This design was run with modified .lib files in place of the original ASAP7 PDK's. Gate delays, capacitances and power were changed (see the excerpt below), so these are not the results of the original ASAP7. The PDK's .lef, .gds and wire RC files are unchanged.

===== config.mk =====
export PLATFORM = asap7
export DESIGN_NAME = pipe_stage_skid_reg
export DESIGN_NICKNAME = d
export VERILOG_FILES = /design/src/rtl/pipe_stage_skid_reg.sv
export SDC_FILE = /design/constraint.sdc
export NUM_CORES = 1
export LEC_CHECK = 0
export ABC_CLOCK_PERIOD_IN_PS = 300
export BUFFER_PORTS_ARGS = -buffer_cell BUFx3_ASAP7_75t_R
export CORE_AREA = 3 3 20 20.2
export CORNER = TC
export CTS_CLUSTER_DIAMETER = 8
export DETAILED_ROUTE_END_ITERATION = 6
export DIE_AREA = 0 0 23 23.2
export PLACE_DENSITY = 0.8
export SYNTH_ARGS = -nofsm -noshare
export SYNTH_HDL_FRONTEND = slang
export SYNTH_SLANG_ARGS = --single-unit
export TC_NLDM_LIB_FILES = /design/modified/asap7sc7p5t_AO_RVT_TT_nldm_211120.lib /design/modified/asap7sc7p5t_INVBUF_RVT_TT_nldm_220122.lib /design/modified/asap7sc7p5t_OA_RVT_TT_nldm_211120.lib /design/modified/asap7sc7p5t_SIMPLE_RVT_TT_nldm_211120.lib /design/modified/asap7sc7p5t_SEQ_RVT_TT_nldm_220123.lib
export TNS_END_PERCENT = 100

===== constraint.sdc =====
# times in ps, capacitances in fF
create_clock -name Clk -period 300 [get_ports Clk]
set_input_delay 15 -clock Clk [delete_from_list [all_inputs] [get_ports Clk]]
set_output_delay 15 -clock Clk [all_outputs]
set_load 2 [all_outputs]

===== src/rtl/pipe_stage_skid_reg.sv =====
// Inter-stage pipeline register with a valid/ready handshake and a 2-entry skid buffer.
// Both ready and valid are decoded from registered state, so no combinational ready path exists.
module pipe_stage_skid_reg #(
  parameter int unsigned CTRL_W = 4,
  parameter int unsigned DATA_W = 101
) (
  input  logic              Clk,
  input  logic              Reset,
  input  logic              Flush,
  input  logic              In_Valid,
  output logic              In_Ready,
  input  logic [CTRL_W-1:0] In_Ctrl,
  input  logic [DATA_W-1:0] In_Data,
  output logic              Out_Valid,
  input  logic              Out_Ready,
  output logic [CTRL_W-1:0] Out_Ctrl,
  output logic [DATA_W-1:0] Out_Data,
  output logic [1:0]        Occupancy
);

  typedef enum logic [1:0] {
    StEmpty = 2'd0,
    StOne   = 2'd1,
    StFull  = 2'd2
  } state_e;

  state_e state_q, state_d;

  logic [CTRL_W-1:0] main_ctrl_q, skid_ctrl_q;
  logic [DATA_W-1:0] main_data_q, skid_data_q;

  logic in_fire, out_fire;
  logic load_main, main_from_skid, load_skid;

  always_comb begin
    Out_Valid = 1'b0;
    In_Ready  = 1'b1;
    Occupancy = 2'd0;
    unique case (state_q)
      StEmpty: begin
        Out_Valid = 1'b0;
        In_Ready  = 1'b1;
        Occupancy = 2'd0;
      end
      StOne: begin
        Out_Valid = 1'b1;
        In_Ready  = 1'b1;
        Occupancy = 2'd1;
      end
      StFull: begin
        Out_Valid = 1'b1;
        In_Ready  = 1'b0;
        Occupancy = 2'd2;
      end
      default: begin
        Out_Valid = 1'b0;
        In_Ready  = 1'b1;
        Occupancy = 2'd0;
      end
    endcase
  end

  assign in_fire  = In_Valid & In_Ready;
  assign out_fire = Out_Valid & Out_Ready;

  // Bubbles always present an all-zero control bundle.
  assign Out_Ctrl = Out_Valid ? main_ctrl_q : '0;
  assign Out_Data = main_data_q;

  always_comb begin
    state_d        = state_q;
    load_main      = 1'b0;
    main_from_skid = 1'b0;
    load_skid      = 1'b0;
    if (Flush) begin
      // A simultaneous accept is dropped; a simultaneous consume is simply gone.
      state_d = StEmpty;
    end else begin
      unique case (state_q)
        StEmpty: begin
          if (in_fire) begin
            state_d   = StOne;
            load_main = 1'b1;
          end
        end
        StOne: begin
          if (in_fire && out_fire) begin
            load_main = 1'b1;
          end else if (in_fire) begin
            state_d   = StFull;
            load_skid = 1'b1;
          end else if (out_fire) begin
            state_d = StEmpty;
          end
        end
        StFull: begin
          if (out_fire) begin
            state_d        = StOne;
            load_main      = 1'b1;
            main_from_skid = 1'b1;
          end
        end
        default: state_d = StEmpty;
      endcase
    end
  end

  always_ff @(posedge Clk or negedge Reset) begin
    if (!Reset) begin
      state_q     <= StEmpty;
      main_ctrl_q <= '0;
      main_data_q <= '0;
      skid_ctrl_q <= '0;
      skid_data_q <= '0;
    end else begin
      state_q <= state_d;
      if (load_main) begin
        main_ctrl_q <= main_from_skid ? skid_ctrl_q : In_Ctrl;
        main_data_q <= main_from_skid ? skid_data_q : In_Data;
      end
      if (load_skid) begin
        skid_ctrl_q <= In_Ctrl;
        skid_data_q <= In_Data;
      end
    end
  end

endmodule


===== asap7_excerpts/config.mk =====
# From asap7/config.mk (excerpt)
# A value set with ?= is a default, which the design's own settings replace.
export DONT_USE_CELLS          = *x1p*_ASAP7* *xp*_ASAP7*
export DONT_USE_CELLS          += SDF* ICG*
export IO_PLACER_H             ?= M4
export IO_PLACER_V             ?= M5
export PLACE_DENSITY ?= 0.60
export MIN_ROUTING_LAYER       ?= M2
export MIN_CLK_ROUTING_LAYER   ?= M4
export MAX_ROUTING_LAYER       ?= M7

===== asap7_excerpts/tech.lef =====
# From asap7/lef/asap7_tech_1x_201209.lef (excerpt)
LAYER M2
  TYPE ROUTING ;
  DIRECTION HORIZONTAL ;
  WIDTH 0.018 ;
  PITCH 0.045 0.036 ;
END M2
LAYER M3
  TYPE ROUTING ;
  DIRECTION VERTICAL ;
  PITCH 0.036 ;
  WIDTH 0.018 ;
END M3
LAYER M4
  TYPE ROUTING ;
  DIRECTION HORIZONTAL ;
  PITCH 0.048 ;
  WIDTH 0.024 ;
END M4
LAYER M5
  TYPE ROUTING ;
  DIRECTION VERTICAL ;
  PITCH 0.048 ;
  WIDTH 0.024 ;
END M5
LAYER M6
  TYPE ROUTING ;
  DIRECTION HORIZONTAL ;
  PITCH 0.064 ;
  WIDTH 0.032 ;
END M6
LAYER M7
  TYPE ROUTING ;
  DIRECTION VERTICAL ;
  PITCH 0.064 ;
  WIDTH 0.032 ;
  TYPE ROUTING ;
  DIRECTION VERTICAL ;
END M7
# From asap7/lef/asap7sc7p5t_28_R_1x_220121a.lef (excerpt)
SITE asap7sc7p5t
  CLASS CORE ;
  SIZE 0.054 BY 0.270 ;
END asap7sc7p5t

===== asap7_excerpts/setRC.tcl =====
# From asap7/setRC.tcl (excerpt)
# Resistance in kohm and capacitance in fF, per um of wire. Final timing uses extracted values instead.
set_layer_rc -layer M2 -resistance 4.62311E-02 -capacitance 1.84542E-01
set_layer_rc -layer M3 -resistance 3.63251E-02 -capacitance 1.53955E-01
set_layer_rc -layer M4 -resistance 2.03083E-02 -capacitance 1.89434E-01
set_layer_rc -layer M5 -resistance 1.93005E-02 -capacitance 1.71593E-01
set_layer_rc -layer M6 -resistance 1.18619E-02 -capacitance 1.76146E-01
set_layer_rc -layer M7 -resistance 1.25311E-02 -capacitance 1.47030E-01
set_wire_rc -signal -resistance 3.23151E-02 -capacitance 1.73323E-01
set_wire_rc -clock -resistance 5.13971E-02 -capacitance 1.44549E-01

===== asap7_excerpts/modified/cells.lib =====
/* modified .lib (not the original values) */
/* An excerpt, not the whole library; the values are the modified ones that the flow read. Cells:
   for some kinds of gate, the type with the most total area after synthesis of the first run. It
   also covers part of the worst setup path after layout of the first run. Some of that path's arcs
   have their delay table, with only the index points near the path's slews and loads. Where several
   tables fit an arc's edges, the slowest sets its delay; tables that set no delay on this path are
   left out. Further tables are examples, with their first few index points only. All files have the
   units and conditions of the first. Everything else is left out. */
/* /design/modified/asap7sc7p5t_AO_RVT_TT_nldm_211120.lib (modified) */
library (asap7sc7p5t_AO_RVT_TT_nldm_211120) {
  delay_model : table_lookup;
  capacitive_load_unit (1,ff);
  leakage_power_unit : "1pW";
  time_unit : "1ps";
  voltage_unit : "1V";
  nom_voltage : 0.7;
  lu_table_template (delay_template_7x7_x1) {
    variable_1 : input_net_transition;
    variable_2 : total_output_net_capacitance;
  }
  power_lut_template (power_template_7x7_x1) {
    variable_1 : input_transition_time;
    variable_2 : total_output_net_capacitance;
  }
  cell (AO21x1_ASAP7_75t_R) {
    area : 0.08748;
    leakage_power () {
      value : 188.066;
    }
    pin (Y) {
      direction : output;
      function : "(A1 * A2) + (B)";
      max_capacitance : 46.08;
      timing () {
        related_pin : "B";
        timing_sense : positive_unate;
        timing_type : combinational;
        when : "(!A1 * A2)";
        cell_rise (delay_template_7x7_x1) {
          index_1 ("10, 20, 40, 80");
          index_2 ("0.72, 1.44");
          values ( \
            "16.6006, 19.9077", \
            "19.7768, 23.0939", \
            "24.2137, 27.5834", \
            "30.2388, 33.6924" \
          );
        }
      }
      internal_power () {
        related_pin : "B";
        when : "(!A1 * !A2)";
        rise_power (power_template_7x7_x1) {
          index_1 ("5, 10, 20");
          index_2 ("0.72, 1.44");
          values ( \
            "0.0707504, 0.0735882", \
            "0.0678384, 0.0705159", \
            "0.0649852, 0.0672418" \
          );
        }
      }
    }
    pin (A1) {
      direction : input;
      capacitance : 0.4337;
      rise_capacitance : 0.4337;
      fall_capacitance : 0.427034;
    }
    pin (A2) {
      direction : input;
      capacitance : 0.444616;
      rise_capacitance : 0.444616;
      fall_capacitance : 0.444296;
    }
    pin (B) {
      direction : input;
      capacitance : 0.445175;
      rise_capacitance : 0.440318;
      fall_capacitance : 0.445175;
    }
  }
}
/* /design/modified/asap7sc7p5t_INVBUF_RVT_TT_nldm_220122.lib (modified) */
library (asap7sc7p5t_INVBUF_RVT_TT_nldm_211120) {
  lu_table_template (delay_template_7x7_x1) {
    variable_1 : input_net_transition;
    variable_2 : total_output_net_capacitance;
  }
  cell (BUFx2_ASAP7_75t_R) {
    area : 0.0729;
    leakage_power () {
      value : 156.89;
    }
    pin (Y) {
      direction : output;
      function : "A";
      max_capacitance : 92.16;
    }
    pin (A) {
      direction : input;
      capacitance : 0.566336;
      rise_capacitance : 0.566336;
      fall_capacitance : 0.566284;
    }
  }
  cell (BUFx3_ASAP7_75t_R) {
    area : 0.08748;
    pin (Y) {
      direction : output;
      function : "A";
      max_capacitance : 92.16;
      timing () {
        related_pin : "A";
        timing_sense : positive_unate;
        timing_type : combinational;
        cell_rise (delay_template_7x7_x1) {
          index_1 ("10, 20, 40, 80");
          index_2 ("1.44, 2.88, 5.76");
          values ( \
            "18.4766, 21.0633, 25.6195", \
            "22.0312, 24.5922, 29.1179", \
            "27.6773, 30.3145, 34.9159", \
            "35.298, 38.0787, 42.7227" \
          );
        }
      }
    }
    pin (A) {
      direction : input;
      capacitance : 0.667365;
      rise_capacitance : 0.667365;
      fall_capacitance : 0.66734;
    }
  }
  cell (BUFx6f_ASAP7_75t_R) {
    area : 0.1458;
    pin (Y) {
      direction : output;
      function : "A";
      max_capacitance : 184.32;
      timing () {
        related_pin : "A";
        timing_sense : positive_unate;
        timing_type : combinational;
        cell_rise (delay_template_7x7_x1) {
          index_1 ("10, 20, 40");
          index_2 ("23.04, 46.08");
          values ( \
            "33.5249, 50.295", \
            "37.0576, 53.7362", \
            "42.614, 59.3283" \
          );
        }
      }
    }
    pin (A) {
      direction : input;
      capacitance : 1.27504;
      rise_capacitance : 1.27379;
      fall_capacitance : 1.27504;
    }
  }
  cell (INVx1_ASAP7_75t_R) {
    area : 0.04374;
    leakage_power () {
      value : 88.5047;
    }
    pin (Y) {
      direction : output;
      function : "!A";
      max_capacitance : 46.08;
      timing () {
        related_pin : "A";
        timing_sense : negative_unate;
        timing_type : combinational;
        cell_rise (delay_template_7x7_x1) {
          index_1 ("5, 10, 20");
          index_2 ("0.72, 1.44, 2.88");
          values ( \
            "6.28551, 8.95554, 14.1737", \
            "7.91642, 10.5705, 15.7547", \
            "10.5498, 13.8944, 19.2598" \
          );
        }
      }
    }
    pin (A) {
      direction : input;
      capacitance : 0.570334;
      rise_capacitance : 0.570334;
      fall_capacitance : 0.570075;
    }
  }
}
/* /design/modified/asap7sc7p5t_OA_RVT_TT_nldm_211120.lib (modified) */
library (asap7sc7p5t_OA_RVT_TT_nldm_211120) {
  lu_table_template (delay_template_7x7_x1) {
    variable_1 : input_net_transition;
    variable_2 : total_output_net_capacitance;
  }
  cell (OA21x2_ASAP7_75t_R) {
    area : 0.10206;
    leakage_power () {
      value : 359.2;
    }
    pin (Y) {
      direction : output;
      function : "(A1 * B) + (A2 * B)";
      max_capacitance : 92.16;
      timing () {
        related_pin : "A2";
        timing_sense : positive_unate;
        timing_type : combinational;
        cell_rise (delay_template_7x7_x1) {
          index_1 ("10, 20, 40");
          index_2 ("1.44, 2.88");
          values ( \
            "17.5671, 20.5062", \
            "20.0652, 23.0311", \
            "24.3663, 27.3729" \
          );
        }
      }
    }
    pin (A1) {
      direction : input;
      capacitance : 0.565778;
      rise_capacitance : 0.558088;
      fall_capacitance : 0.565778;
    }
    pin (A2) {
      direction : input;
      capacitance : 0.596589;
      rise_capacitance : 0.595602;
      fall_capacitance : 0.596589;
    }
    pin (B) {
      direction : input;
      capacitance : 0.584107;
      rise_capacitance : 0.584107;
      fall_capacitance : 0.576413;
    }
  }
}
/* /design/modified/asap7sc7p5t_SIMPLE_RVT_TT_nldm_211120.lib (modified) */
library (asap7sc7p5t_SIMPLE_RVT_TT_nldm_211120) {
  lu_table_template (delay_template_7x7_x1) {
    variable_1 : input_net_transition;
    variable_2 : total_output_net_capacitance;
  }
  power_lut_template (power_template_7x7_x1) {
    variable_1 : input_transition_time;
    variable_2 : total_output_net_capacitance;
  }
  cell (AND5x1_ASAP7_75t_R) {
    area : 0.11664;
    leakage_power () {
      value : 134.082;
    }
    pin (Y) {
      direction : output;
      function : "(A * B * C * D * E)";
      max_capacitance : 368.64;
      timing () {
        related_pin : "B";
        timing_sense : positive_unate;
        timing_type : combinational;
        cell_rise (delay_template_7x7_x1) {
          index_1 ("80, 160");
          index_2 ("5.76, 11.52");
          values ( \
            "86.8231, 115.342", \
            "98.6534, 127.451" \
          );
        }
      }
      internal_power () {
        related_pin : "E";
        rise_power (power_template_7x7_x1) {
          index_1 ("5, 10, 20");
          index_2 ("5.76, 11.52");
          values ( \
            "0.0659142, 0.0675057", \
            "0.0649253, 0.0665281", \
            "0.0633783, 0.0650695" \
          );
        }
      }
    }
    pin (A) {
      direction : input;
      capacitance : 0.525763;
      rise_capacitance : 0.523814;
      fall_capacitance : 0.525763;
    }
    pin (B) {
      direction : input;
      capacitance : 0.477015;
      rise_capacitance : 0.477015;
      fall_capacitance : 0.46612;
    }
    pin (C) {
      direction : input;
      capacitance : 0.476069;
      rise_capacitance : 0.476069;
      fall_capacitance : 0.463984;
    }
    pin (D) {
      direction : input;
      capacitance : 0.477536;
      rise_capacitance : 0.477536;
      fall_capacitance : 0.464372;
    }
    pin (E) {
      direction : input;
      capacitance : 0.515124;
      rise_capacitance : 0.515124;
      fall_capacitance : 0.500937;
    }
  }
  cell (NAND2x1_ASAP7_75t_R) {
    area : 0.08748;
    leakage_power () {
      value : 193.419;
    }
    pin (Y) {
      direction : output;
      function : "(!A) + (!B)";
      max_capacitance : 46.08;
      timing () {
        related_pin : "A";
        timing_sense : negative_unate;
        timing_type : combinational;
        cell_rise (delay_template_7x7_x1) {
          index_1 ("5, 10, 20");
          index_2 ("0.72, 1.44");
          values ( \
            "10.3771, 13.3413", \
            "12.0925, 15.154", \
            "15.7507, 18.7545" \
          );
        }
      }
    }
    pin (A) {
      direction : input;
      capacitance : 1.00008;
      rise_capacitance : 1.00008;
      fall_capacitance : 0.963511;
    }
    pin (B) {
      direction : input;
      capacitance : 1.00023;
      rise_capacitance : 0.998731;
      fall_capacitance : 1.00023;
    }
  }
  cell (NOR2x1_ASAP7_75t_R) {
    area : 0.08748;
    leakage_power () {
      value : 125.556;
    }
    pin (Y) {
      direction : output;
      function : "(!A * !B)";
      max_capacitance : 46.08;
      timing () {
        related_pin : "A";
        timing_sense : negative_unate;
        timing_type : combinational;
        cell_rise (delay_template_7x7_x1) {
          index_1 ("5, 10");
          index_2 ("0.72, 1.44, 2.88");
          values ( \
            "8.45149, 11.0064, 16.0395", \
            "9.82071, 12.3957, 17.455" \
          );
        }
      }
    }
    pin (A) {
      direction : input;
      capacitance : 0.761034;
      rise_capacitance : 0.732445;
      fall_capacitance : 0.761034;
    }
    pin (B) {
      direction : input;
      capacitance : 0.773057;
      rise_capacitance : 0.773057;
      fall_capacitance : 0.77118;
    }
  }
  cell (OR4x1_ASAP7_75t_R) {
    area : 0.10206;
    leakage_power () {
      value : 119.028;
    }
    pin (Y) {
      direction : output;
      function : "(A) + (B) + (C) + (D)";
      max_capacitance : 46.08;
      timing () {
        related_pin : "A";
        timing_sense : positive_unate;
        timing_type : combinational;
        cell_rise (delay_template_7x7_x1) {
          index_1 ("5, 10");
          index_2 ("0.72, 1.44, 2.88");
          values ( \
            "11.3371, 13.9122, 18.8036", \
            "12.7608, 15.3238, 20.2196" \
          );
        }
      }
    }
    pin (A) {
      direction : input;
      capacitance : 0.470978;
      rise_capacitance : 0.470978;
      fall_capacitance : 0.468073;
    }
    pin (B) {
      direction : input;
      capacitance : 0.435965;
      rise_capacitance : 0.427448;
      fall_capacitance : 0.435965;
    }
    pin (C) {
      direction : input;
      capacitance : 0.432744;
      rise_capacitance : 0.424253;
      fall_capacitance : 0.432744;
    }
    pin (D) {
      direction : input;
      capacitance : 0.448113;
      rise_capacitance : 0.438286;
      fall_capacitance : 0.448113;
    }
  }
  cell (TIEHIx1_ASAP7_75t_R) {
    area : 0.04374;
    leakage_power () {
      value : 1.37663;
    }
    pin (H) {
      direction : output;
      function : "1";
    }
  }
}
/* /design/modified/asap7sc7p5t_SEQ_RVT_TT_nldm_220123.lib (modified) */
library (asap7sc7p5t_SEQ_RVT_TT_nldm_220123) {
  lu_table_template (delay_template_7x7) {
    variable_1 : input_net_transition;
    variable_2 : total_output_net_capacitance;
  }
  power_lut_template (passive_power_template_7x1) {
    variable_1 : input_transition_time;
  }
  cell (DFFASRHQNx1_ASAP7_75t_R) {
    area : 0.37908;
    leakage_power () {
      value : 689.646;
    }
    pin (QN) {
      direction : output;
      function : "IQN";
      max_capacitance : 46.08;
      timing () {
        related_pin : "CLK";
        timing_sense : non_unate;
        timing_type : rising_edge;
        cell_rise (delay_template_7x7) {
          index_1 ("10, 20, 40");
          index_2 ("2.88, 5.76");
          values ( \
            "73.4034, 88.9222", \
            "77.1033, 92.6167", \
            "83.2348, 98.7526" \
          );
        }
      }
    }
    pin (CLK) {
      direction : input;
      capacitance : 0.402722;
      rise_capacitance : 0.402722;
      fall_capacitance : 0.401154;
      internal_power () {
        when : "(!D * !RESETN * !SETN * !QN)";
        rise_power (passive_power_template_7x1) {
          index_1 ("5, 10");
          values ( \
            "0.19225, 0.190158" \
          );
        }
      }
    }
    pin (D) {
      direction : input;
      capacitance : 0.488661;
      rise_capacitance : 0.488661;
      fall_capacitance : 0.486117;
    }
    pin (RESETN) {
      direction : input;
      capacitance : 0.643617;
      rise_capacitance : 0.643617;
      fall_capacitance : 0.641472;
    }
    pin (SETN) {
      direction : input;
      capacitance : 0.939122;
      rise_capacitance : 0.937199;
      fall_capacitance : 0.939122;
    }
    ff (IQN,IQNN) {
      clear : "!SETN";
      clocked_on : "CLK";
      next_state : "!D";
      preset : "!RESETN";
    }
  }
}

Results with the modified .lib:
# == Word level (Yosys, flattened, before mapping) ==
# Index checks and enable logic that the tools add are counted.
# word_totals
in_bits,110
out_inout_bits,109
latchBits,0
mem_bits_rw,0
n_memories,0
elab_cells,40
romBits,0
reg_bits,212
# op_classes
n_lt_le_gt_ge,0
shifts,0
multipliers,0
div_mod_pow,0
n_addsub,0
eq_ne,6
reduce_logical,4
muxes,23
bitwise_logic,2
# op_table
operator,count
101-bit 2-to-1 mux,1
2-bit 2-to-1 mux,6
1-bit 2-to-1 mux,11
"3-bit != test, second input constant",3
4-bit 2-to-1 mux,2
2-bit case mux with 3 select lines,1
"4-bit != test, second input constant",1
2-bit case mux with 2 select lines,1
4-bit AND reduction,1
1-bit case mux with 3 select lines,1
1-bit AND,2
"2-bit by 1-bit == test with 1-bit output, second input constant",1
"2-bit == test, second input constant",1
2-bit logical NOT,1
2-bit OR reduction,1
1-bit logical AND,1

# == Depth between registers and ports, before layout ==
# Gate-level depths: netlist of the first run.
# depth
word_depth,9
mapped_depth,8
mapped_depth_nobuf,4

# == Worst setup path after synthesis of the first run ==
# OpenSTA, ideal clock, no wires.
# synth_path
kind,register to register
from,register state_q[0]
to,"register main_data_q[30], in the netlist Out_Data[30]"
slack_ps,23.2
required_ps,279.7
path_buffers,4
setup_ps,20.3
synth_period_minus_slack_ps,276.8
t_arrival_ps,256.5
path_stages_with_launch,9
cell_sequence,DFFASRHQNx1 BUFx4f OA211x2 AO21x1 BUFx6f NAND2x2 BUFx12f BUFx12f OA21x2
# synth_via
elab_chain_cells,8
word_cells_on_any_way,17
classes_between,eq/ne (2); mux (10); bitwise (2); reduce/logical (3)
# synth_lines
item,line_no,rtl
start: declaration,27,"state_e state_q, state_d;"
start signal: assignment,110,state_q <= StEmpty;
start signal: assignment,116,state_q <= state_d;
2-bit == test or 2-bit by 1-bit == test with 1-bit output (tied branches),"39, 79",
2-bit OR reduction (no source line),-,
1-bit 2-to-1 mux,39,unique case (state_q)
1-bit AND,64,assign out_fire = Out_Valid & Out_Ready;
1-bit logical AND or 1-bit 2-to-1 mux (tied branches),"87, 97",
"1-bit 2-to-1 mux, on equally long branches","87, 79",
1-bit case mux with 3 select lines or 1-bit 2-to-1 mux (tied branches),"79, 75",
1-bit 2-to-1 mux or 101-bit 2-to-1 mux (tied branches),"75, 119",
end signal: assignment,119,main_data_q <= main_from_skid ? skid_data_q : In_Data;
end: declaration,30,"logic [DATA_W-1:0] main_data_q, skid_data_q;"
# Parallel ways exist; a longest one is shown, timed or not.
# A chain may end at the register's enable or synchronous reset.

# == Final worst setup path of the first run ==
# layout_path
from,register state_q[0]
to,"register main_data_q[31], in the netlist Out_Data[31]"
# The elaborated chain is that of the path after synthesis.

# == Use of the excerpt's cells after synthesis of the first run ==
# synth_cells_by_type
cell_type,count,total_area_um2
DFFASRHQNx1,212,80.365
AO21x1,317,27.731
AND5x1,105,12.247
OA21x2,108,11.022
NOR2x1,112,9.798
INVx1,214,9.360
BUFx2,86,6.269
BUFx6f,14,2.041
BUFx3,8,0.700
NAND2x1,2,0.175
OR4x1,1,0.102
TIEHIx1,1,0.044
other types (10),18,2.799
all cells,1198,162.654

# == Cell delays on the worst setup path of the routed design of the first run ==
# Extracted parasitics: loads include the wires, and delays are computed at the effective capacitance, not at the whole load.
# layout_path_start
kind,register to register
launch_clk_at_ps,106.0
# layout_arcs
cell_type,arc,edges,wire_delay_in_ps,in_slew_ps,fanout,load_fF,cell_delay_ps
DFFASRHQNx1,CLK to QN,rise to rise,0.0,17.1,3,2.96,76.4
BUFx3,A to Y,rise to rise,0.1,44.3,2,2.80,30.9
BUFx3,A to Y,rise to rise,0.1,14.7,3,2.59,22.1
BUFx6f,A to Y,rise to rise,0.2,13.1,63,44.50,35.8
AND5x1,B to Y,rise to rise,36.7,136.5,1,0.60,69.5
AO21x1,B to Y,rise to rise,0.1,21.3,1,0.95,21.1
OA21x2,A2 to Y,rise to rise,0.1,15.5,1,0.56,17.1
# layout_capture
t_arrival_ps,416.2
required_ps,384.1
slack_ps,-32.1

Results with the modified .lib:
==> metrics.cfg, run 1 <==
[clocking]
clk_path_buf_depth = 3
cts_sinks = 212
cts_buffers = 24
clock_latency_ps = 107
ctsRootBufferMaster = BUFx4
tritoncts = done
htreeDepth = 1
clk_pin_slew_ps = 18

[finish]
final_common_cell = BUFx2
area_delta_synth_final_pct = 45.9
final_cell_mix = BUFx2 (468), AO21x1 (316), BUFx3 (237)
n_antenna_cell = 0
stdcell_area_um2 = 237
drive_gt1_share_pct = 43.9
fin_nets = 2189

[synthesis]
syn_area_um2 = 163
postSynthCellCount = 1198
synth.ff_latch_count = 212
ys_types = 22
ys_warn_count = 1
ys_seq_area_share_pct = 49.4
avgSynthCellArea_um2 = 0.136

[routing]
wl_per_cell_um = 2.46
ant_nets = 0
wirelength_um = 5450
vias_per_cell = 7.09
firstDrtPassIters = 5
first_iter_violations = 476
vias = 15700
drc = 0

[placed_design]
portBuffers = 218
dpl_worst_slack_ps = 13.5
placedInstanceArea_um2 = 189
dp_hpwl_um = 2870
place.gp.congestion = 0.536

[critical_path]
required_ps = 384
worst-setup-path-type = flop to flop
startpoint = state_q[0]$_DFFE_PN0P_
arrival_ps = 416
r2r_start = state_q[0]$_DFFE_PN0P_
reg2reg_slack_ps = -32
r2r_end = Out_Data[31]$_DFFE_PN0P_
cp_max_fo = 63
worstSetupStartpointType = flop
crit_end = Out_Data[31]$_DFFE_PN0P_
rr_worst_depth = 6
endpoint_kind = flop

[die]
dieArea_um2 = 534
die_w_um = 23
fp.dieH_um = 23.2
start_util_pct = 57.3
placementRows = 62
ios = 219
core_region_area_um2 = 284

[timing]
slew_headroom_pct = 35.3
max_freq_mhz = 3010
min_period_over_period_pct = 111
rsz0062_at_grt = true
finalHoldWorstSlack_ps = 3.41
fin_skew_ps = 7.26
finalSetupTns_ps = -3535
layout_min_cycle_time_ps = 332
report.final.slew_viol_count = 0
tightestPinTransition_ps = 207
final-hold-violation-count = 0
setup_ws_ps = -32.1
setup_viol = 212

[power_and_ir_drop]
ir_drop_mv = 3.90
power_density_nw_per_um2 = 8660
p_leak_nw = 290

[grt]
grt_pass1_vias = 13200
grt_overflow = 0
track_usage_pct = 10.2
grt_max_degree = 106
grt_pass1_wl_um = 7150

[worst_hold_path]
min_from = In_Data[24]
hold_class = input pin to flop

[run_status]
status = finished with violations
violations = setup timing

[job]
maxCapViolCount = 0

-- Yosys cell counts, drive strengths merged --
library cell | number | area [um2]
AND2 | 3 | 0.321
AND3 | 1 | 0.0875
AND4 | 1 | 0.117
AND5 | 105 | 12.2
AO21 | 317 | 27.7
BUF | 116 | 10.8
DFFASRHQN | 212 | 80.4
INV | 216 | 9.48
NAND2 | 3 | 0.321
NOR2 | 112 | 9.80
OA21 | 108 | 11.0
OA211 | 1 | 0.117
OR3 | 1 | 0.0875
OR4 | 1 | 0.102
TIEHI | 1 | 0.0437
-- per-layer routing --
layer  GRT usage, %  wire length [um]  vias up
M1                -                 -     5569
M2             21.0              1460     8171
M3             21.1              2760     1763
M4             4.11               911      206
M5             3.58               317        2
M6                0                 0        0
M7                0                 0        -
-- through the flow --
stage | instances | utilization [%] | total power, mW
global route | 2215 | 83.6 | 2.13
global placement | 1669 | 66.5 | 1.47
detailed placement | 1669 | 66.5 | 1.49
finish | 2215 | 83.6 | 2.05
CTS | 2068 | 78.2 | 1.98
floorplan | 1409 | - | 1.31
-- what timing repair did --
| action | CTS | global route |
|---|---|---|
| endpoints found under the hold margin | 424 | 111 |
| pin swaps | 2 | 9 |
| setup buffers | 11 | 10 |
| hold buffers | 346 | 114 |
| setup endpoints to repair | 7 | 217 |
| gates cloned | 4 | 23 |
| gates resized for setup | 18 | 67 |
-- registers in the layout (all words and copies together), names as in the netlist --
register     flops
main_ctrl_q      4
Out_Data       101
skid_ctrl_q      4
state_q          2
skid_data_q    101
-- where the power goes --
part / internal, mW / leakage, nW / switching, mW
Clock: 0.175 / 8.41 / 0.276
Sequential: 0.742 / 92.2 / 0.112
Combinational: 0.324 / 189 / 0.425
-- worst min-delay path by stage --
stage	cells past startpoint	slack, ps	end
3_5_place_dp	1	30	Out_Data[66]$_DFFE_PN0P_
6_report	6	3	skid_data_q[24]$_DFFE_PN0P_
5_1_grt	6	-0.3	skid_data_q[21]$_DFFE_PN0P_
2_1_floorplan	0	-8	Out_Data[0]$_DFFE_PN0P_
4_1_cts	4	-38	skid_data_q[31]$_DFFE_PN0P_
3_3_place_gp	1	30	Out_Data[66]$_DFFE_PN0P_
-- final cells by class --
class / count / area [um2]
Inverter: 216 / 9.54
Timing Repair Buffer: 760 / 66.8
Tie cell: 212 / 9.27
Clock buffer: 38 / 5.58
Sequential cell: 212 / 80.4
Tap cell: 124 / 3.62
Multi-Input combinational cell: 653 / 62.1
Fill cell: 1102 / 46.6
-- cells by family after synthesis --
| family | after synthesis | synth area share [%] |
|---|---|---|
| buffers and inverters | 332 | 12.5 |
| DFF | 212 | 49.4 |
| and+or+nand+nor | 227 | 14.2 |
| other | 1 | 0.0269 |
| AOI/OAI and AO/OA | 426 | 23.9 |
-- critical path, cell delays in order, from the launching register on --
cell	delay (ps)
DFFASRHQNx1	76
BUFx3	31
BUFx3	22
BUFx6f	36
AND5x1	69
AO21x1	21
OA21x2	17
(Power assumes the default switching activity.)
==> inputs of run 2 (changes only) <==
--- a/config.mk
+++ b/config.mk
@@ -6,7 +6,7 @@
 export NUM_CORES = 1
 export LEC_CHECK = 0
 export ABC_CLOCK_PERIOD_IN_PS = 300
-export BUFFER_PORTS_ARGS = -buffer_cell BUFx3_ASAP7_75t_R
+export BUFFER_PORTS_ARGS = -buffer_cell BUFx2_ASAP7_75t_R
 export CORE_AREA = 3 3 20 20.2
 export CORNER = TC
 export CTS_CLUSTER_DIAMETER = 8
Results with the modified .lib:
==> metrics.cfg, run 2 (same netlist as run 1, synthesis figures left out) <==
[routing]
vias_per_cell = 7.16  ; +0.90%
first_iter_violations = 520  ; +9.2%
wirelength_um = 5540  ; +1.7%
vias = 15700  ; -0.10%
ant_nets = 0  ; unchanged
firstDrtPassIters = 4  ; -1
wl_per_cell_um = 2.53  ; +2.7%
drc = 0  ; unchanged

[timing]
final-hold-violation-count = 0  ; unchanged
min_period_over_period_pct = 110  ; -0.69 points
setup_viol = 204  ; -3.8%
report.final.slew_viol_count = 0  ; unchanged
fin_skew_ps = 7.28  ; +0.0164 ps
tightestPinTransition_ps = 197  ; -10.1 ps
slew_headroom_pct = 38.4  ; +3.2 points
max_freq_mhz = 3030  ; +0.63%
rsz0062_at_grt = true
layout_min_cycle_time_ps = 330  ; -2.07 ps
setup_ws_ps = -30.0  ; +2.07 ps

[grt]
grt_overflow = 0  ; unchanged
track_usage_pct = 10.3  ; +0.11 points
grt_pass1_wl_um = 7210  ; +0.91%
grt_pass1_vias = 13200  ; -0.38%
grt_max_degree = 109  ; +2.8%

[run_status]
status = finished with violations
violations = setup timing

[critical_path]
cp_max_fo = 11  ; -83%
cp_top_family = buffers and inverters
crit_top_cell = BUFx3
arrival_ps = 413  ; -3 ps
crit_buf_inv = 4  ; +1
critPathSlowestCell = DFFASRHQNx1
crit_chain = BUFx3 -> BUFx3 -> OA211x2 -> AO21x2 -> NAND2x2 -> BUFx6f -> BUFx10 -> OA21x2
worstSetupStartpointType = flop
worst-setup-path-type = flop to flop
required_ps = 383  ; about the same
endpoint_kind = flop
slowest_delay_ps = 79  ; +3 ps

[power_and_ir_drop]
power_density_nw_per_um2 = 8630  ; -0.36%
combPwrFrac_pct = 35.9  ; -0.6 points
p_leak_nw = 285  ; -1.7%
p_switching_uw = 803  ; -1.2%
clockPowerShare_pct = 21.8  ; about the same
swShare_pct = 39.8  ; +0.22 points
finalPower_mw = 2.02  ; -1.8%
seqPwrFrac_pct = 42.3  ; +0.7 points
ir_drop_mv = 3.63  ; -6.8%
internal_power_mw = 1.21  ; -2.2%

[die]
die_w_um = 23  ; unchanged
start_util_pct = 57.3  ; unchanged
dieArea_um2 = 534  ; unchanged
fp.dieH_um = 23.2  ; unchanged
placementRows = 62  ; unchanged
ios = 219  ; unchanged
core_region_area_um2 = 284  ; unchanged

[clocking]
clk_path_buf_depth = 3  ; unchanged
clk_pin_slew_ps = 18  ; about the same
htreeDepth = 1  ; unchanged
tritoncts = done
cts_buffers = 24  ; unchanged
cts_sinks = 212  ; unchanged
clock_latency_ps = 106  ; about the same
ctsRootBufferMaster = BUFx4

[finish]
final_common_cell = BUFx2
final_cell_mix = BUFx2 (660), AO21x1 (316), INVx1 (213)
n_antenna_cell = 0  ; unchanged
fin_util_pct = 82.4  ; -1.2 points
fillers = 1094  ; -0.73%
stdcell_area_um2 = 234  ; -1.4%
fin_cells = 2193  ; -0.99%
area_delta_synth_final_pct = 43.7
fin_nets = 2166  ; -1.1%
drive_gt1_share_pct = 43.3  ; -0.55 points

[placed_design]
dpl_worst_slack_ps = 17.8  ; +4.30 ps
place.gp.congestion = 0.527  ; -1.7%
dp_hpwl_um = 2770  ; -3.5%
portBuffers = 218  ; unchanged
placedInstanceArea_um2 = 185  ; -2.1%
dp_cells = 1661  ; -0.48%

[job]
maxCapViolCount = 0  ; unchanged

[worst_hold_path]
hold_class = input pin to flop

==> run 2: final timing paths <==
| path | to | slack, ps | start | cells after the start |
|---|---|---|---|---|
| worst max-delay path | Out_Data[44]$_DFFE_PN0P_ | -30 | state_q[0]$_DFFE_PN0P_ | 8 |
| worst min-delay path | skid_data_q[60]$_DFFE_PN0P_ | 4 | In_Data[60] | 6 |
| worst max register to register | Out_Data[44]$_DFFE_PN0P_ | -30 | state_q[0]$_DFFE_PN0P_ | 8 |
| worst min register to register | skid_data_q[91]$_DFFE_PN0P_ | 77 | skid_data_q[91]$_DFFE_PN0P_ | 2 |
| max in group asynchronous | skid_data_q[10]$_DFFE_PN0P_ | 193 | Reset | 7 |
| min in group asynchronous | skid_data_q[72]$_DFFE_PN0P_ | 26 | Reset | 7 |
==> run 2: final cells by class <==
type | instances | area (um2) | share of cell area (%)
Clock buffer | 39 | 5.42 | 2.32
Inverter | 216 | 9.54 | 4.08
Multi-Input combinational cell | 653 | 62.1 | 26.6
Sequential cell | 212 | 80.4 | 34.4
Tap cell | 124 | 3.62 | 1.55
Tie cell | 212 | 9.27 | 3.97
Timing Repair Buffer | 737 | 63.5 | 27.1
==> run 2: power groups by stage <==
stage          Combinational [mW]  Clock, mW  Sequential, mW
2_1_floorplan               0.466          0           0.842
3_3_place_gp                0.596          0           0.854
3_5_place_dp                0.609          0           0.856
4_1_cts                     0.670      0.435           0.847
5_1_grt                     0.765      0.462           0.862
6_report                    0.723      0.440           0.854
==> run 2: timing repair <==
| item | CTS | global route |
|---|---|---|
| gates cloned | 5 | 25 |
| pin swaps | 128 | 5 |
| endpoints found under the setup margin | 7 | 218 |
| resized for setup | 27 | 57 |
| hold endpoints to repair | 424 | 90 |
| setup buffers | 11 | 14 |
| hold buffers | 345 | 93 |
==> run 2: worst register-to-register path, delay by kind of cell, from the launching register on <==
family | cells | stage delay, ps
DFF | 1 | 79
buffers and inverters | 4 | 121
AOI/OAI and AO/OA | 3 | 85
and+or+nand+nor | 1 | 23
==> run 2: metal layers <==
layer  track usage (%)  vias up  wire length, um  part of all wire, %
M3                21.5     1748             2780                   50
M7                   0        -                0                    0
M1                   -     5524                -                    -
M6                   0        0                0                    0
M4                4.11      216              952                   17
M2                21.5     8201             1500                   27
M5                3.16        6              312                  5.6
==> run 2: stage by stage <==
stage	TNS (ps)	hold WS [ps]
floorplan	0	-8.28
global placement	0	15.9
detailed placement	0	16.0
CTS	-1428	-40.5
global route	-5142	0.380
finish	-4084	4.09
